==> config.mk <==
export PLATFORM = asap7
export DESIGN_NAME = pg_timeout_monitor
export DESIGN_NICKNAME = d
export VERILOG_FILES = /design/src/rtl/pg_mon_pkg.sv /design/src/rtl/pg_deglitch.sv /design/src/rtl/pg_timeout_monitor.sv
export SDC_FILE = /design/constraint.sdc
export NUM_CORES = 1
export LEC_CHECK = 0
export ABC_AREA = 0
export BUFFER_PORTS_ARGS = -buffer_cell BUFx2_ASAP7_75t_R
export CAP_MARGIN = 20
export CORE_MARGIN = 2
export CORE_UTILIZATION = 26
export CORNER = TC
export CTS_CLUSTER_DIAMETER = 20
export DETAILED_ROUTE_END_ITERATION = 16
export GPL_ROUTABILITY_DRIVEN = 0
export RECOVER_POWER = 100
export SETUP_SLACK_MARGIN = 2.0
export SLEW_MARGIN = 20
export SYNTH_ARGS = -nofsm -noshare
export SYNTH_HDL_FRONTEND = slang
export SYNTH_SLANG_ARGS = --single-unit
==> constraint.sdc <==
# times in ps, capacitances in fF
create_clock -name clk -period 360 [get_ports clk]
set_input_delay 72 -clock clk [delete_from_list [all_inputs] [get_ports clk]]
set_output_delay 72 -clock clk [all_outputs]
set_load 5 [all_outputs]
==> src/rtl/pg_mon_pkg.sv <==
// Shared definitions for the power-good timeout monitor.
//   - FSM state encoding (3-bit localparams wrapped in an enum type)
//   - fault code constants reported on fault_code
package pg_mon_pkg;

  localparam logic [2:0] ST_OFF      = 3'd0;
  localparam logic [2:0] ST_WAIT_ON  = 3'd1;
  localparam logic [2:0] ST_ON       = 3'd2;
  localparam logic [2:0] ST_WAIT_OFF = 3'd3;
  localparam logic [2:0] ST_FAULT    = 3'd4;

  typedef enum logic [2:0] {
    S_OFF      = ST_OFF,
    S_WAIT_ON  = ST_WAIT_ON,
    S_ON       = ST_ON,
    S_WAIT_OFF = ST_WAIT_OFF,
    S_FAULT    = ST_FAULT
  } state_t;

  localparam logic [1:0] FLT_NONE    = 2'b00;
  localparam logic [1:0] FLT_ON_TO   = 2'b01;
  localparam logic [1:0] FLT_PG_DROP = 2'b10;
  localparam logic [1:0] FLT_OFF_TO  = 2'b11;

endpackage

==> src/rtl/pg_deglitch.sv <==
// Synchronizer plus deglitch filter for an asynchronous level input.
//   clk      system clock
//   reset_n  asynchronous active-low reset
//   tick     time-base strobe; the deglitch counter advances only on tick
//   dgl_cnt  ticks a new level must persist before it is accepted
//   sig_in   raw asynchronous input
//   sig_out  synchronized, filtered level (registered)
module pg_deglitch #(
  parameter int DGL_NBITS = 3
) (
  input  logic                 clk,
  input  logic                 reset_n,
  input  logic                 tick,
  input  logic [DGL_NBITS-1:0] dgl_cnt,
  input  logic                 sig_in,
  output logic                 sig_out
);

  logic [1:0]           sync;
  logic                 sig_s;
  logic [DGL_NBITS-1:0] gcnt;

  assign sig_s = sync[1];

  // NOTE: sequential state uses non-blocking assignments so every flop
  // samples the pre-edge values; blocking here would collapse the 2-flop
  // synchronizer into a single stage.
  always_ff @(posedge clk or negedge reset_n) begin
    if (!reset_n) begin
      sync    <= 2'b00;
      sig_out <= 1'b0;
      gcnt    <= '0;
    end else begin
      sync <= {sync[0], sig_in};
      if (sig_s == sig_out) begin
        gcnt <= '0;
      end else if (gcnt == dgl_cnt) begin
        // Level has held for dgl_cnt ticks: accept it. With dgl_cnt=0 this
        // fires on the first clk of a difference.
        sig_out <= sig_s;
        gcnt    <= '0;
      end else if (tick) begin
        gcnt <= gcnt + DGL_NBITS'(1);
      end
    end
  end

endmodule

==> src/rtl/pg_timeout_monitor.sv <==
// Power-good response checker for one sequenced rail.
// Watches the VR power-good return against the sequencer's enable and
// reports a qualified good plus a latched, coded fault.
//   clk          system clock
//   reset_n      asynchronous active-low reset
//   tick         time-base strobe for all timeouts
//   en_in        rail enable from the sequencer (clk domain)
//   pg_in        raw VR power-good (asynchronous)
//   on_timeout   ticks allowed from enable to good
//   off_timeout  ticks allowed from disable to good low
//   dgl_cnt      deglitch hold time in ticks
//   fault_clr    clears a latched fault, only while en_in=0
//   pg_ok        rail qualified good (registered)
//   fault        latched fault (registered)
//   fault_code   00 none, 01 on-timeout, 10 pg dropped, 11 off-timeout
module pg_timeout_monitor
  import pg_mon_pkg::*;
#(
  parameter int CNTR_NBITS = 8,
  parameter int DGL_NBITS  = 3
) (
  input  logic                  clk,
  input  logic                  reset_n,
  input  logic                  tick,
  input  logic                  en_in,
  input  logic                  pg_in,
  input  logic [CNTR_NBITS-1:0] on_timeout,
  input  logic [CNTR_NBITS-1:0] off_timeout,
  input  logic [DGL_NBITS-1:0]  dgl_cnt,
  input  logic                  fault_clr,
  output logic                  pg_ok,
  output logic                  fault,
  output logic [1:0]            fault_code
);

  logic                  pg_f;
  state_t                state, state_nxt;
  logic [CNTR_NBITS-1:0] timer, timer_nxt;
  logic [1:0]            code_nxt;

  pg_deglitch #(
    .DGL_NBITS (DGL_NBITS)
  ) u_deglitch (
    .clk     (clk),
    .reset_n (reset_n),
    .tick    (tick),
    .dgl_cnt (dgl_cnt),
    .sig_in  (pg_in),
    .sig_out (pg_f)
  );

  // NOTE: every signal written here gets a default first, so no path
  // through the case leaves a value unassigned and no latch is inferred.
  always_comb begin
    state_nxt = state;
    timer_nxt = timer;
    code_nxt  = fault_code;
    case (state)
      S_OFF: begin
        if (en_in) state_nxt = S_WAIT_ON;
      end
      S_WAIT_ON: begin
        if (!en_in) begin
          state_nxt = S_WAIT_OFF;
        end else if (pg_f) begin
          state_nxt = S_ON;
        end else if (tick) begin
          // Compare before increment so the timer can never wrap.
          if (timer == on_timeout) begin
            state_nxt = S_FAULT;
            code_nxt  = FLT_ON_TO;
          end else begin
            timer_nxt = timer + CNTR_NBITS'(1);
          end
        end
      end
      S_ON: begin
        // Disable wins over a simultaneous pg drop: that is a clean shutdown.
        if (!en_in) begin
          state_nxt = S_WAIT_OFF;
        end else if (!pg_f) begin
          state_nxt = S_FAULT;
          code_nxt  = FLT_PG_DROP;
        end
      end
      S_WAIT_OFF: begin
        if (en_in) begin
          state_nxt = S_WAIT_ON;
        end else if (!pg_f) begin
          state_nxt = S_OFF;
        end else if (tick) begin
          if (timer == off_timeout) begin
            state_nxt = S_FAULT;
            code_nxt  = FLT_OFF_TO;
          end else begin
            timer_nxt = timer + CNTR_NBITS'(1);
          end
        end
      end
      S_FAULT: begin
        if (fault_clr && !en_in) begin
          state_nxt = S_OFF;
          code_nxt  = FLT_NONE;
        end
      end
      default: begin
        state_nxt = S_OFF;
        code_nxt  = FLT_NONE;
      end
    endcase
    if (state_nxt != state) timer_nxt = '0;
  end

  // Outputs are decoded from next-state and registered alongside it, so
  // they change on the same edge as the state with no input-to-output path.
  always_ff @(posedge clk or negedge reset_n) begin
    if (!reset_n) begin
      state      <= S_OFF;
      timer      <= '0;
      pg_ok      <= 1'b0;
      fault      <= 1'b0;
      fault_code <= FLT_NONE;
    end else begin
      state      <= state_nxt;
      timer      <= timer_nxt;
      pg_ok      <= (state_nxt == S_ON);
      fault      <= (state_nxt == S_FAULT);
      fault_code <= code_nxt;
    end
  end

endmodule
==> flow_metrics.env, run 1 <==
export IMPL_fp_dieArea_um2=177.4
export IMPL_grt_pass1_vias=1392
export IMPL_h_tree_depth=1
export IMPL_cts_tree="done"
export IMPL_clock_skew_ps=4.573
export IMPL_drv_slew=0
export IMPL_switching_power_w=0.0001277
export IMPL_area_growth_pct=20.92
export IMPL_start_kind="register"
export IMPL_crit_type="register to register"
export IMPL_crit_family="simple AND/OR/NAND/NOR gates"
export IMPL_grt_max_degree=21
export IMPL_fp_row_count=33
export IMPL_critPathMaxStageDelay_ps=92
export IMPL_grt_first_pass_wirelength_um=716
export IMPL_min_period_ps=339.7
export IMPL_final_nets=227
export IMPL_clk_pin_slew_ps=35
export IMPL_cts_made_buffers=3
export IMPL_first_pass_iters=2
export IMPL_clock_sinks=20
export IMPL_postRouteAntennaNets=0
export IMPL_syn_inst=152
export IMPL_layout_commonest_cell="BUFx2"
export IMPL_port_buffers=28
export IMPL_routed_via_density=5.693
export IMPL_max_freq_mhz=2944
export IMPL_cp_slowest_cell="DFFASRHQNx1"
export IMPL_core_um2=82.27
export IMPL_wl_per_cell_um=1.667
export IMPL_io_pins=29
export IMPL_max_slew_margin_rel=0.7128
export IMPL_r2r_start="timer[5]"
export IMPL_die_width_um=13.32
export IMPL_max_cap_violations=0
export IMPL_fin_crit_sh=0.9437
export IMPL_p_leak_nw=18.51
export IMPL_power_w=0.0003018
export IMPL_post_cts_setup_buffers=0
export IMPL_syn_cell_area_um2=22.58
export IMPL_grt_overflow=0
export IMPL_critPathMaxFanout=7
export IMPL_setup_violations=0
export IMPL_cpMostUsedCell="AO21x1"
export IMPL_clock_path_buffers=2
export IMPL_cts_resized=0
export IMPL_pwr_share_clk=0.129
export IMPL_mostFrequentLayoutCells="31 x BUFx2, 20 x DFFASRHQNx1, 20 x TIEHIx1, 15 x INVx1, 11 x XOR2x1"
export IMPL_grt_usage=0.03082
export IMPL_synth_warnings=1
export IMPL_synth_cell_types=35
export IMPL_hold_class="primary input to register"
export IMPL_finalHoldViolations=0
export IMPL_syn_area_per_cell_um2=0.1486
export IMPL_post_route_util=0.3319
export IMPL_synth_seq_cells=20
export IMPL_cp_end_kind="register"
export IMPL_ys_seq_area_frac=0.3357
export IMPL_critPathLaunch="timer[5]"
export IMPL_tightest_slew_ps=91.90
export IMPL_dp_final_hpwl_um=367.5
export IMPL_vdd_ir_drop_max_mv=3.348
export IMPL_power_frac_comb=0.593
export IMPL_setup_tns_ps=0
export IMPL_holdWs_ps=19.14
export IMPL_min_from="pg_in"
export IMPL_start_util=0.2745
export IMPL_diodes=0
export IMPL_swShare=0.4230
export IMPL_power_density_mw_per_mm2=11050
export IMPL_worst_path_buf_inv=0
export IMPL_drc_errors=0
export IMPL_vias=1520
export IMPL_drive_gt1_frac=0.4229
export IMPL_seq_power_share=0.277
export IMPL_dieHeight_um=13.32
export IMPL_p_int_w=0.0001741
export IMPL_drt_initial_drc_count=40
export IMPL_rsz0062_at_grt="no"
export IMPL_arrival_ps=372
export IMPL_cp_required_ps=392
export IMPL_crit_path_cell_trace="XOR2x2 -> AND4x1 -> AO21x1 -> AO21x1 -> OR2x2 -> AND4x2"
export IMPL_status="complete, no violations"
export IMPL_routed_wl_um=445
export IMPL_clock_latency_ps=48
export IMPL_postCtsHoldBufs=0
export IMPL_root_buffer="BUFx2"
[final cells by class]
cell class | count | area (um^2)
Tap cell | 66 | 1.925
Timing Repair Buffer | 34 | 2.566
Sequential cell | 20 | 7.582
Multi-Input combinational cell | 106 | 13.14
Fill cell | 417 | 54.97
Inverter | 17 | 0.8311
Tie cell | 20 | 0.8748
Clock buffer | 4 | 0.3937
[worst reg2reg max path, stage by stage, from the launching register on]
cell and delay [ps]:
DFFASRHQNx1 92, XOR2x2 45, AND4x1 36, AO21x1 35
AO21x1 49, OR2x2 34, AND4x2 34
[worst paths after layout]
| kind | slack, ps | end | cells past startpoint |
|---|---|---|---|
| hold reg to reg | 45 | u_deglitch.sync[1] | 1 |
| max in group asynchronous | 305 | u_deglitch.gcnt[2] | 1 |
| hold / removal | 19 | u_deglitch.sync[0] | 1 |
| setup reg to reg | 20 | timer[4] | 6 |
| min in group asynchronous | 28 | fault_code[0] | 1 |
| setup / recovery | 20 | timer[4] | 6 |
[cells in the mapped netlist]
library cell	number	share of area
INVx2	1	0.0026
TIEHIx1	1	0.0019
AOI211x1	3	0.023
AO21x1	5	0.019
AND3x2	3	0.014
XOR2x2	9	0.064
AND2x2	3	0.012
NAND2x1	3	0.012
AO32x1	2	0.010
OR4x1	2	0.0090
OR2x2	3	0.012
OAI22x1	1	0.0065
AND3x1	5	0.019
OA31x2	1	0.0097
BUFx4f	1	0.0052
DFFASRHQNx1	20	0.34
OA21x2	3	0.014
AOI21x1	1	0.0052
OA22x2	1	0.0065
NOR2x1	5	0.019
AO31x2	2	0.021
OR4x2	3	0.015
XNOR2x2	8	0.057
OAI21x1	4	0.021
AO21x2	1	0.0045
OR3x1	9	0.035
BUFx3	3	0.012
BUFx6f	4	0.026
AND4x1	7	0.032
AND4x2	8	0.041
XOR2x1	11	0.085
NAND3x1	1	0.0071
OA211x2	2	0.010
INVx1	15	0.029
INVx6	1	0.0052
[metal layers]
metal  GRT usage  vias to the layer above  routed length, um
M2       0.07393                      856                195
M4       0.01662                       13                 42
M5      0.008167                        0                 13
M1             -                      584                  -
M6             0                        0                  0
M7             0                        -                  0
M3       0.05282                       67                194
[logic make-up after synthesis]
group | synth area share
other | 0.001937
AO/OA/AOI/OAI | 0.1504
flip-flops | 0.3357
XOR/XNOR | 0.2059
buffers and inverters | 0.07941
AND/OR/NAND/NOR | 0.2266
[sequential cells by signal, indices dropped and copies added, names as in the netlist]
name                cells
state                   2
timer                   8
fault_code              2
u_deglitch.gcnt         3
fault                   1
u_deglitch.sync         2
pg_ok                   1
u_deglitch.sig_out      1
[power by group through the flow]
stage | Combinational (W) | Sequential [W] | Clock [W]
3_5_place_dp | 0.000180 | 0.0000858 | 0
6_report | 0.000179 | 0.0000837 | 0.0000391
4_1_cts | 0.000181 | 0.0000839 | 0.0000396
3_3_place_gp | 0.000180 | 0.0000855 | 0
2_1_floorplan | 0.000168 | 0.0000770 | 0
5_1_grt | 0.000187 | 0.0000853 | 0.0000415
[metrics by stage]
stage	cell area [um^2]	setup WS, ps	std cells
after floorplan	23.42	49.99	171
after global placement	26.94	24.34	263
after detailed placement	26.94	21.88	263
after CTS	27.34	16.82	267
after global routing	27.31	8.232	267
final	27.31	20.27	267
No activity file was read; power rests on OpenSTA's default activity.
==> run 2, diff against run 1 <==
- CORE_UTILIZATION: 26 -> 55
- PLACE_DENSITY: default -> 0.79
==> run 2 against run 1 <==
Against the previous run: non-clock buffer count shrank 3; clock skew fell by 0.21 ps; critical path type unchanged; cell count decreased by 8.6%; first-iteration DRC count fell by 85%; critical path depth unchanged; die area down 39%.
==> flow_metrics.env, run 2 (synthesized netlist as in run 1, its figures left out) <==
export IMPL_status="complete, no violations"
export IMPL_start_kind="register"
export IMPL_routed_wl_um=417
export IMPL_cts_made_buffers=3
export IMPL_port_buffers=28
export IMPL_hold_class="primary input to register"
export IMPL_rr_worst_depth=6
export IMPL_critPathLaunch="timer[5]"
export IMPL_min_from="pg_in"
export IMPL_p_leak_nw=17.88
export IMPL_rsz0062_at_grt="no"
export IMPL_wl_m3_um=199
export IMPL_final_area_um2=26.38
export IMPL_h_tree_depth=1
export IMPL_setup_violations=0
export IMPL_clock_latency_ps=48
export IMPL_clock_path_buffers=2
export IMPL_area_growth_pct=16.79
export IMPL_die_width_um=10.41
export IMPL_tightest_slew_ps=95.72
export IMPL_postRouteAntennaNets=0
export IMPL_fin_cells=244
export IMPL_top_register="timer"
export IMPL_routed_via_density=6.365
export IMPL_power_density_mw_per_mm2=11090
export IMPL_io_pins=29
export IMPL_drive_gt1_frac=0.4192
export IMPL_finalHoldViolations=0
export IMPL_max_cap_violations=0
export IMPL_postCtsHoldBufs=0
export IMPL_cts_tree="done"
export IMPL_max_slew_margin_rel=0.7009
export IMPL_diodes=0
export IMPL_clock_skew_ps=4.364
export IMPL_largest_register_ffs=8
export IMPL_grt_overflow=0
export IMPL_hold_depth=1
export IMPL_power_w=0.0002925
export IMPL_crit_type="register to register"
export IMPL_drc_errors=0
export IMPL_final_nets=224
export IMPL_vias=1553
export IMPL_core_um2=39.23
export IMPL_setup_tns_ps=0
export IMPL_arrival_ps=371
export IMPL_num_fill_cells=218
export IMPL_mostFrequentLayoutCells="31 x BUFx2, 20 x DFFASRHQNx1, 20 x TIEHIx1, 15 x INVx1, 11 x XOR2x1"
export IMPL_grt_pass1_vias=1465
export IMPL_wl_m4_um=46
export IMPL_min_period_ps=337.3
export IMPL_dp_cells=240
export IMPL_vdd_ir_drop_max_mv=4.504
export IMPL_cp_required_ps=394
export IMPL_post_cts_setup_buffers=0
export IMPL_clk_pin_slew_ps=37
export IMPL_grt_max_degree=21
export IMPL_dieHeight_um=10.41
export IMPL_r2r_start="timer[5]"
export IMPL_reg_top3="timer x8, u_deglitch.gcnt x3"
export IMPL_worst_slack_ps=22.69
export IMPL_cp_end_kind="register"
export IMPL_critPathMaxFanout=8
export IMPL_drv_slew=0
export IMPL_grt_first_pass_wirelength_um=690
export IMPL_fp_dieArea_um2=108.3
export IMPL_first_pass_iters=2
export IMPL_grt_usage=0.04753
export IMPL_root_buffer="BUFx2"
export IMPL_cts_resized=0
export IMPL_wl_per_cell_um=1.709
export IMPL_clock_sinks=20
export IMPL_drt_initial_drc_count=6
export IMPL_max_freq_mhz=2965
export IMPL_layout_commonest_cell="BUFx2"
export IMPL_dp_slack_ps=26.48
export IMPL_fp_row_count=23
export IMPL_fin_crit_sh=0.9370
export IMPL_start_util=0.5756
export IMPL_wl_m2_um=145
export IMPL_dp_final_hpwl_um=345.6
export IMPL_postPlaceCellArea_um2=26.10
[run 2: report_power, final]
part	internal [W]	switching (W)	total (W)
clock	0.00000983	0.0000218	0.0000317
sequential	0.0000678	0.0000192	0.0000870
combinational	0.0000859	0.0000878	0.000174
[run 2: worst paths after layout]
| kind | to | slack, ps |
|---|---|---|
| min reg2reg | u_deglitch.sync[1] | 46 |
| max reg2reg | timer[4] | 23 |
| min | u_deglitch.sync[0] | 17 |
| max | timer[4] | 23 |
| max in group asynchronous | timer[5] | 307 |
| min in group asynchronous | fault_code[0] | 28 |
[run 2: per-stage QoR]
step	hold WS (ps)	utilization
2_1_floorplan	46.63	-
3_3_place_gp	47.14	0.6652
3_5_place_dp	47.44	0.6652
4_1_cts	15.41	0.6726
5_1_grt	10.92	0.6722
6_report	17.22	0.6722
[run 2: critical path, cell delays in order (launching register included)]
cell         delay (ps)
DFFASRHQNx1          93
XOR2x2               44
AND4x1               35
AO21x1               34
AND4x1               37
OA31x2               39
AND4x2               40
[run 2: per-layer routing]
layer  track usage  vias to the layer above  part of all wire
M5         0.02377                        0             0.062
M4         0.02054                       20              0.11
M6               0                        0                 0
M3         0.08913                      112              0.48
M7               0                        -                 0
M2          0.1000                      839              0.35
M1               -                      582                 -
[run 2: final cells by class]
cell class | count | area, um^2 | share of cell area
multi-input combinational | 106 | 13.15 | 0.4986
sequential | 20 | 7.582 | 0.2875
timing repair buffer | 31 | 2.304 | 0.08734
tap | 46 | 1.341 | 0.05086
tie | 20 | 0.8748 | 0.03317
inverter | 17 | 0.8311 | 0.03151
clock buffer | 3 | 0.2187 | 0.008292
clock inverter | 1 | 0.07290 | 0.002764
==> run 3, diff against run 2 <==
- PLACE_DENSITY: 0.79 -> default
- PLACE_DENSITY_LB_ADDON: default -> 0.3
==> run 3 against run 2 <==
Against the previous run: fmax rose by 0.54%; cell area rose by 0.39%; sequential cell count did not move; combinational power barely moved; register-to-register slack improved by 2 ps; clock-buffer cell count did not move; highest routed layer unchanged.
==> flow_metrics.env, run 3 (synthesized netlist as in run 1, its figures left out) <==
export IMPL_grt_overflow=0
export IMPL_m3_usage=0.1001
export IMPL_crit_type="register to register"
export IMPL_reg_top3="timer x8, u_deglitch.gcnt x3"
export IMPL_tightest_slew_ps=96.04
export IMPL_die_width_um=10.41
export IMPL_fin_crit_sh=0.9319
export IMPL_power_frac_comb=0.602
export IMPL_power_density_mw_per_mm2=10870
export IMPL_drc_errors=0
export IMPL_dp_final_hpwl_um=359
export IMPL_drt_initial_drc_count=37
export IMPL_final_nets=226
export IMPL_clk_pin_slew_ps=33
export IMPL_cts_resized=0
export IMPL_fp_dieArea_um2=108.3
export IMPL_vias=1531
export IMPL_clock_sinks=20
export IMPL_port_buffers=28
export IMPL_pwr_share_clk=0.095
export IMPL_holdWs_ps=22.67
export IMPL_grt_usage=0.05068
export IMPL_critPathMaxFanout=8
export IMPL_grt_first_pass_wirelength_um=716
export IMPL_wl_m3_um=210
export IMPL_largest_register_ffs=8
export IMPL_global_route_usage_m2=0.1061
export IMPL_p_leak_nw=18.22
export IMPL_core_um2=39.23
export IMPL_grt_busiest_layer="M2"
export IMPL_root_buffer="BUFx2"
export IMPL_clock_skew_ps=4.291
export IMPL_grt_max_degree=21
export IMPL_setup_violations=0
export IMPL_max_freq_mhz=2981
export IMPL_grt_pass1_vias=1500
export IMPL_setup_tns_ps=0
export IMPL_start_kind="register"
export IMPL_io_pins=29
export IMPL_clock_latency_ps=46
export IMPL_final_area_um2=26.48
export IMPL_arrival_ps=368
export IMPL_postRouteAntennaNets=0
export IMPL_area_growth_pct=17.24
export IMPL_drive_gt1_frac=0.4221
export IMPL_post_route_util=0.6748
export IMPL_first_pass_iters=3
export IMPL_seq_power_share=0.303
export IMPL_wl_per_cell_um=1.743
export IMPL_finalHoldViolations=0
export IMPL_rsz0062_at_grt="no"
export IMPL_min_period_ps=335.5
export IMPL_status="complete, no violations"
export IMPL_cts_tree="done"
export IMPL_mostFrequentLayoutCells="31 x BUFx2, 20 x DFFASRHQNx1, 20 x TIEHIx1, 15 x INVx1, 11 x XOR2x1"
export IMPL_wl_m4_um=46
export IMPL_start_util=0.5756
export IMPL_h_tree_depth=1
export IMPL_fp_row_count=23
export IMPL_top_register="timer"
export IMPL_cp_end_kind="register"
export IMPL_hold_class="primary input to register"
export IMPL_p_int_w=0.0001626
export IMPL_routed_wl_um=427
export IMPL_switching_power_w=0.0001251
export IMPL_clock_path_buffers=2
export IMPL_swShare=0.4349
export IMPL_diodes=0
export IMPL_routed_via_density=6.249
export IMPL_dieHeight_um=10.41
export IMPL_cp_required_ps=392
export IMPL_cts_made_buffers=3
export IMPL_drv_slew=0
export IMPL_max_cap_violations=0
export IMPL_postPlaceCellArea_um2=26.27
export IMPL_globalRoutem4Util=0.02018
export IMPL_vdd_ir_drop_max_mv=4.228
export IMPL_max_slew_margin_rel=0.6999
export IMPL_wl_m2_um=148
export IMPL_layout_commonest_cell="BUFx2"
export IMPL_postCtsHoldBufs=0
export IMPL_post_cts_setup_buffers=0
export IMPL_num_fill_cells=195
## run 3: power groups by stage
| stage | combinational [W] | clock, W | sequential, W |
|---|---|---|---|
| global route | 0.000181 | 0.0000305 | 0.0000889 |
| CTS | 0.000173 | 0.0000281 | 0.0000875 |
| finish | 0.000173 | 0.0000273 | 0.0000872 |
| floorplan | 0.000168 | 0 | 0.0000770 |
| global placement | 0.000171 | 0 | 0.0000889 |
| detailed placement | 0.000173 | 0 | 0.0000892 |
## run 3: through the flow
stage               instances  setup WS [ps]  total power, W
global route              245          15.73       0.0003004
detailed placement        242          27.56       0.0002619
CTS                       245          25.93       0.0002890
finish                    245          24.51       0.0002877
global placement          242          29.84       0.0002596
floorplan                 171          49.99       0.0002446
## run 3: worst paths after layout
check	slack, ps	from	depth (start not counted)	endpoint
worst max register to register	25	timer[4]	6	timer[6]
worst min-delay path	23	pg_in	1	u_deglitch.sync[0]
max in group asynchronous	304	reset_n	1	u_deglitch.sync[0]
worst max-delay path	25	timer[4]	6	timer[6]
worst min register to register	46	u_deglitch.sync[0]	1	u_deglitch.sync[1]
min in group asynchronous	31	reset_n	1	fault_code[0]
## run 3: layout make-up
class,count,area (um^2),area share
multi-input cells,106,13.15,0.4967
flip-flops and latches,20,7.582,0.2863
repair buffers,33,2.479,0.09361
well taps,46,1.341,0.05066
tie cells,20,0.8748,0.03304
inverters,17,0.8311,0.03139
clock buffers,3,0.2187,0.008260
## run 3: metal layers
metal	share of wire	vias to the layer above
M7	0	-
M6	0	0
M5	0.052	0
M4	0.11	17
M3	0.49	100
M2	0.35	831
M1	-	583
## run 3: worst max-delay path, stage by stage, from the launching register on
cell and delay, ps:
DFFASRHQNx1 89, XOR2x2 45, AND4x1 35, AO21x1 36
AND4x1 38, OA31x2 40, AND4x2 39
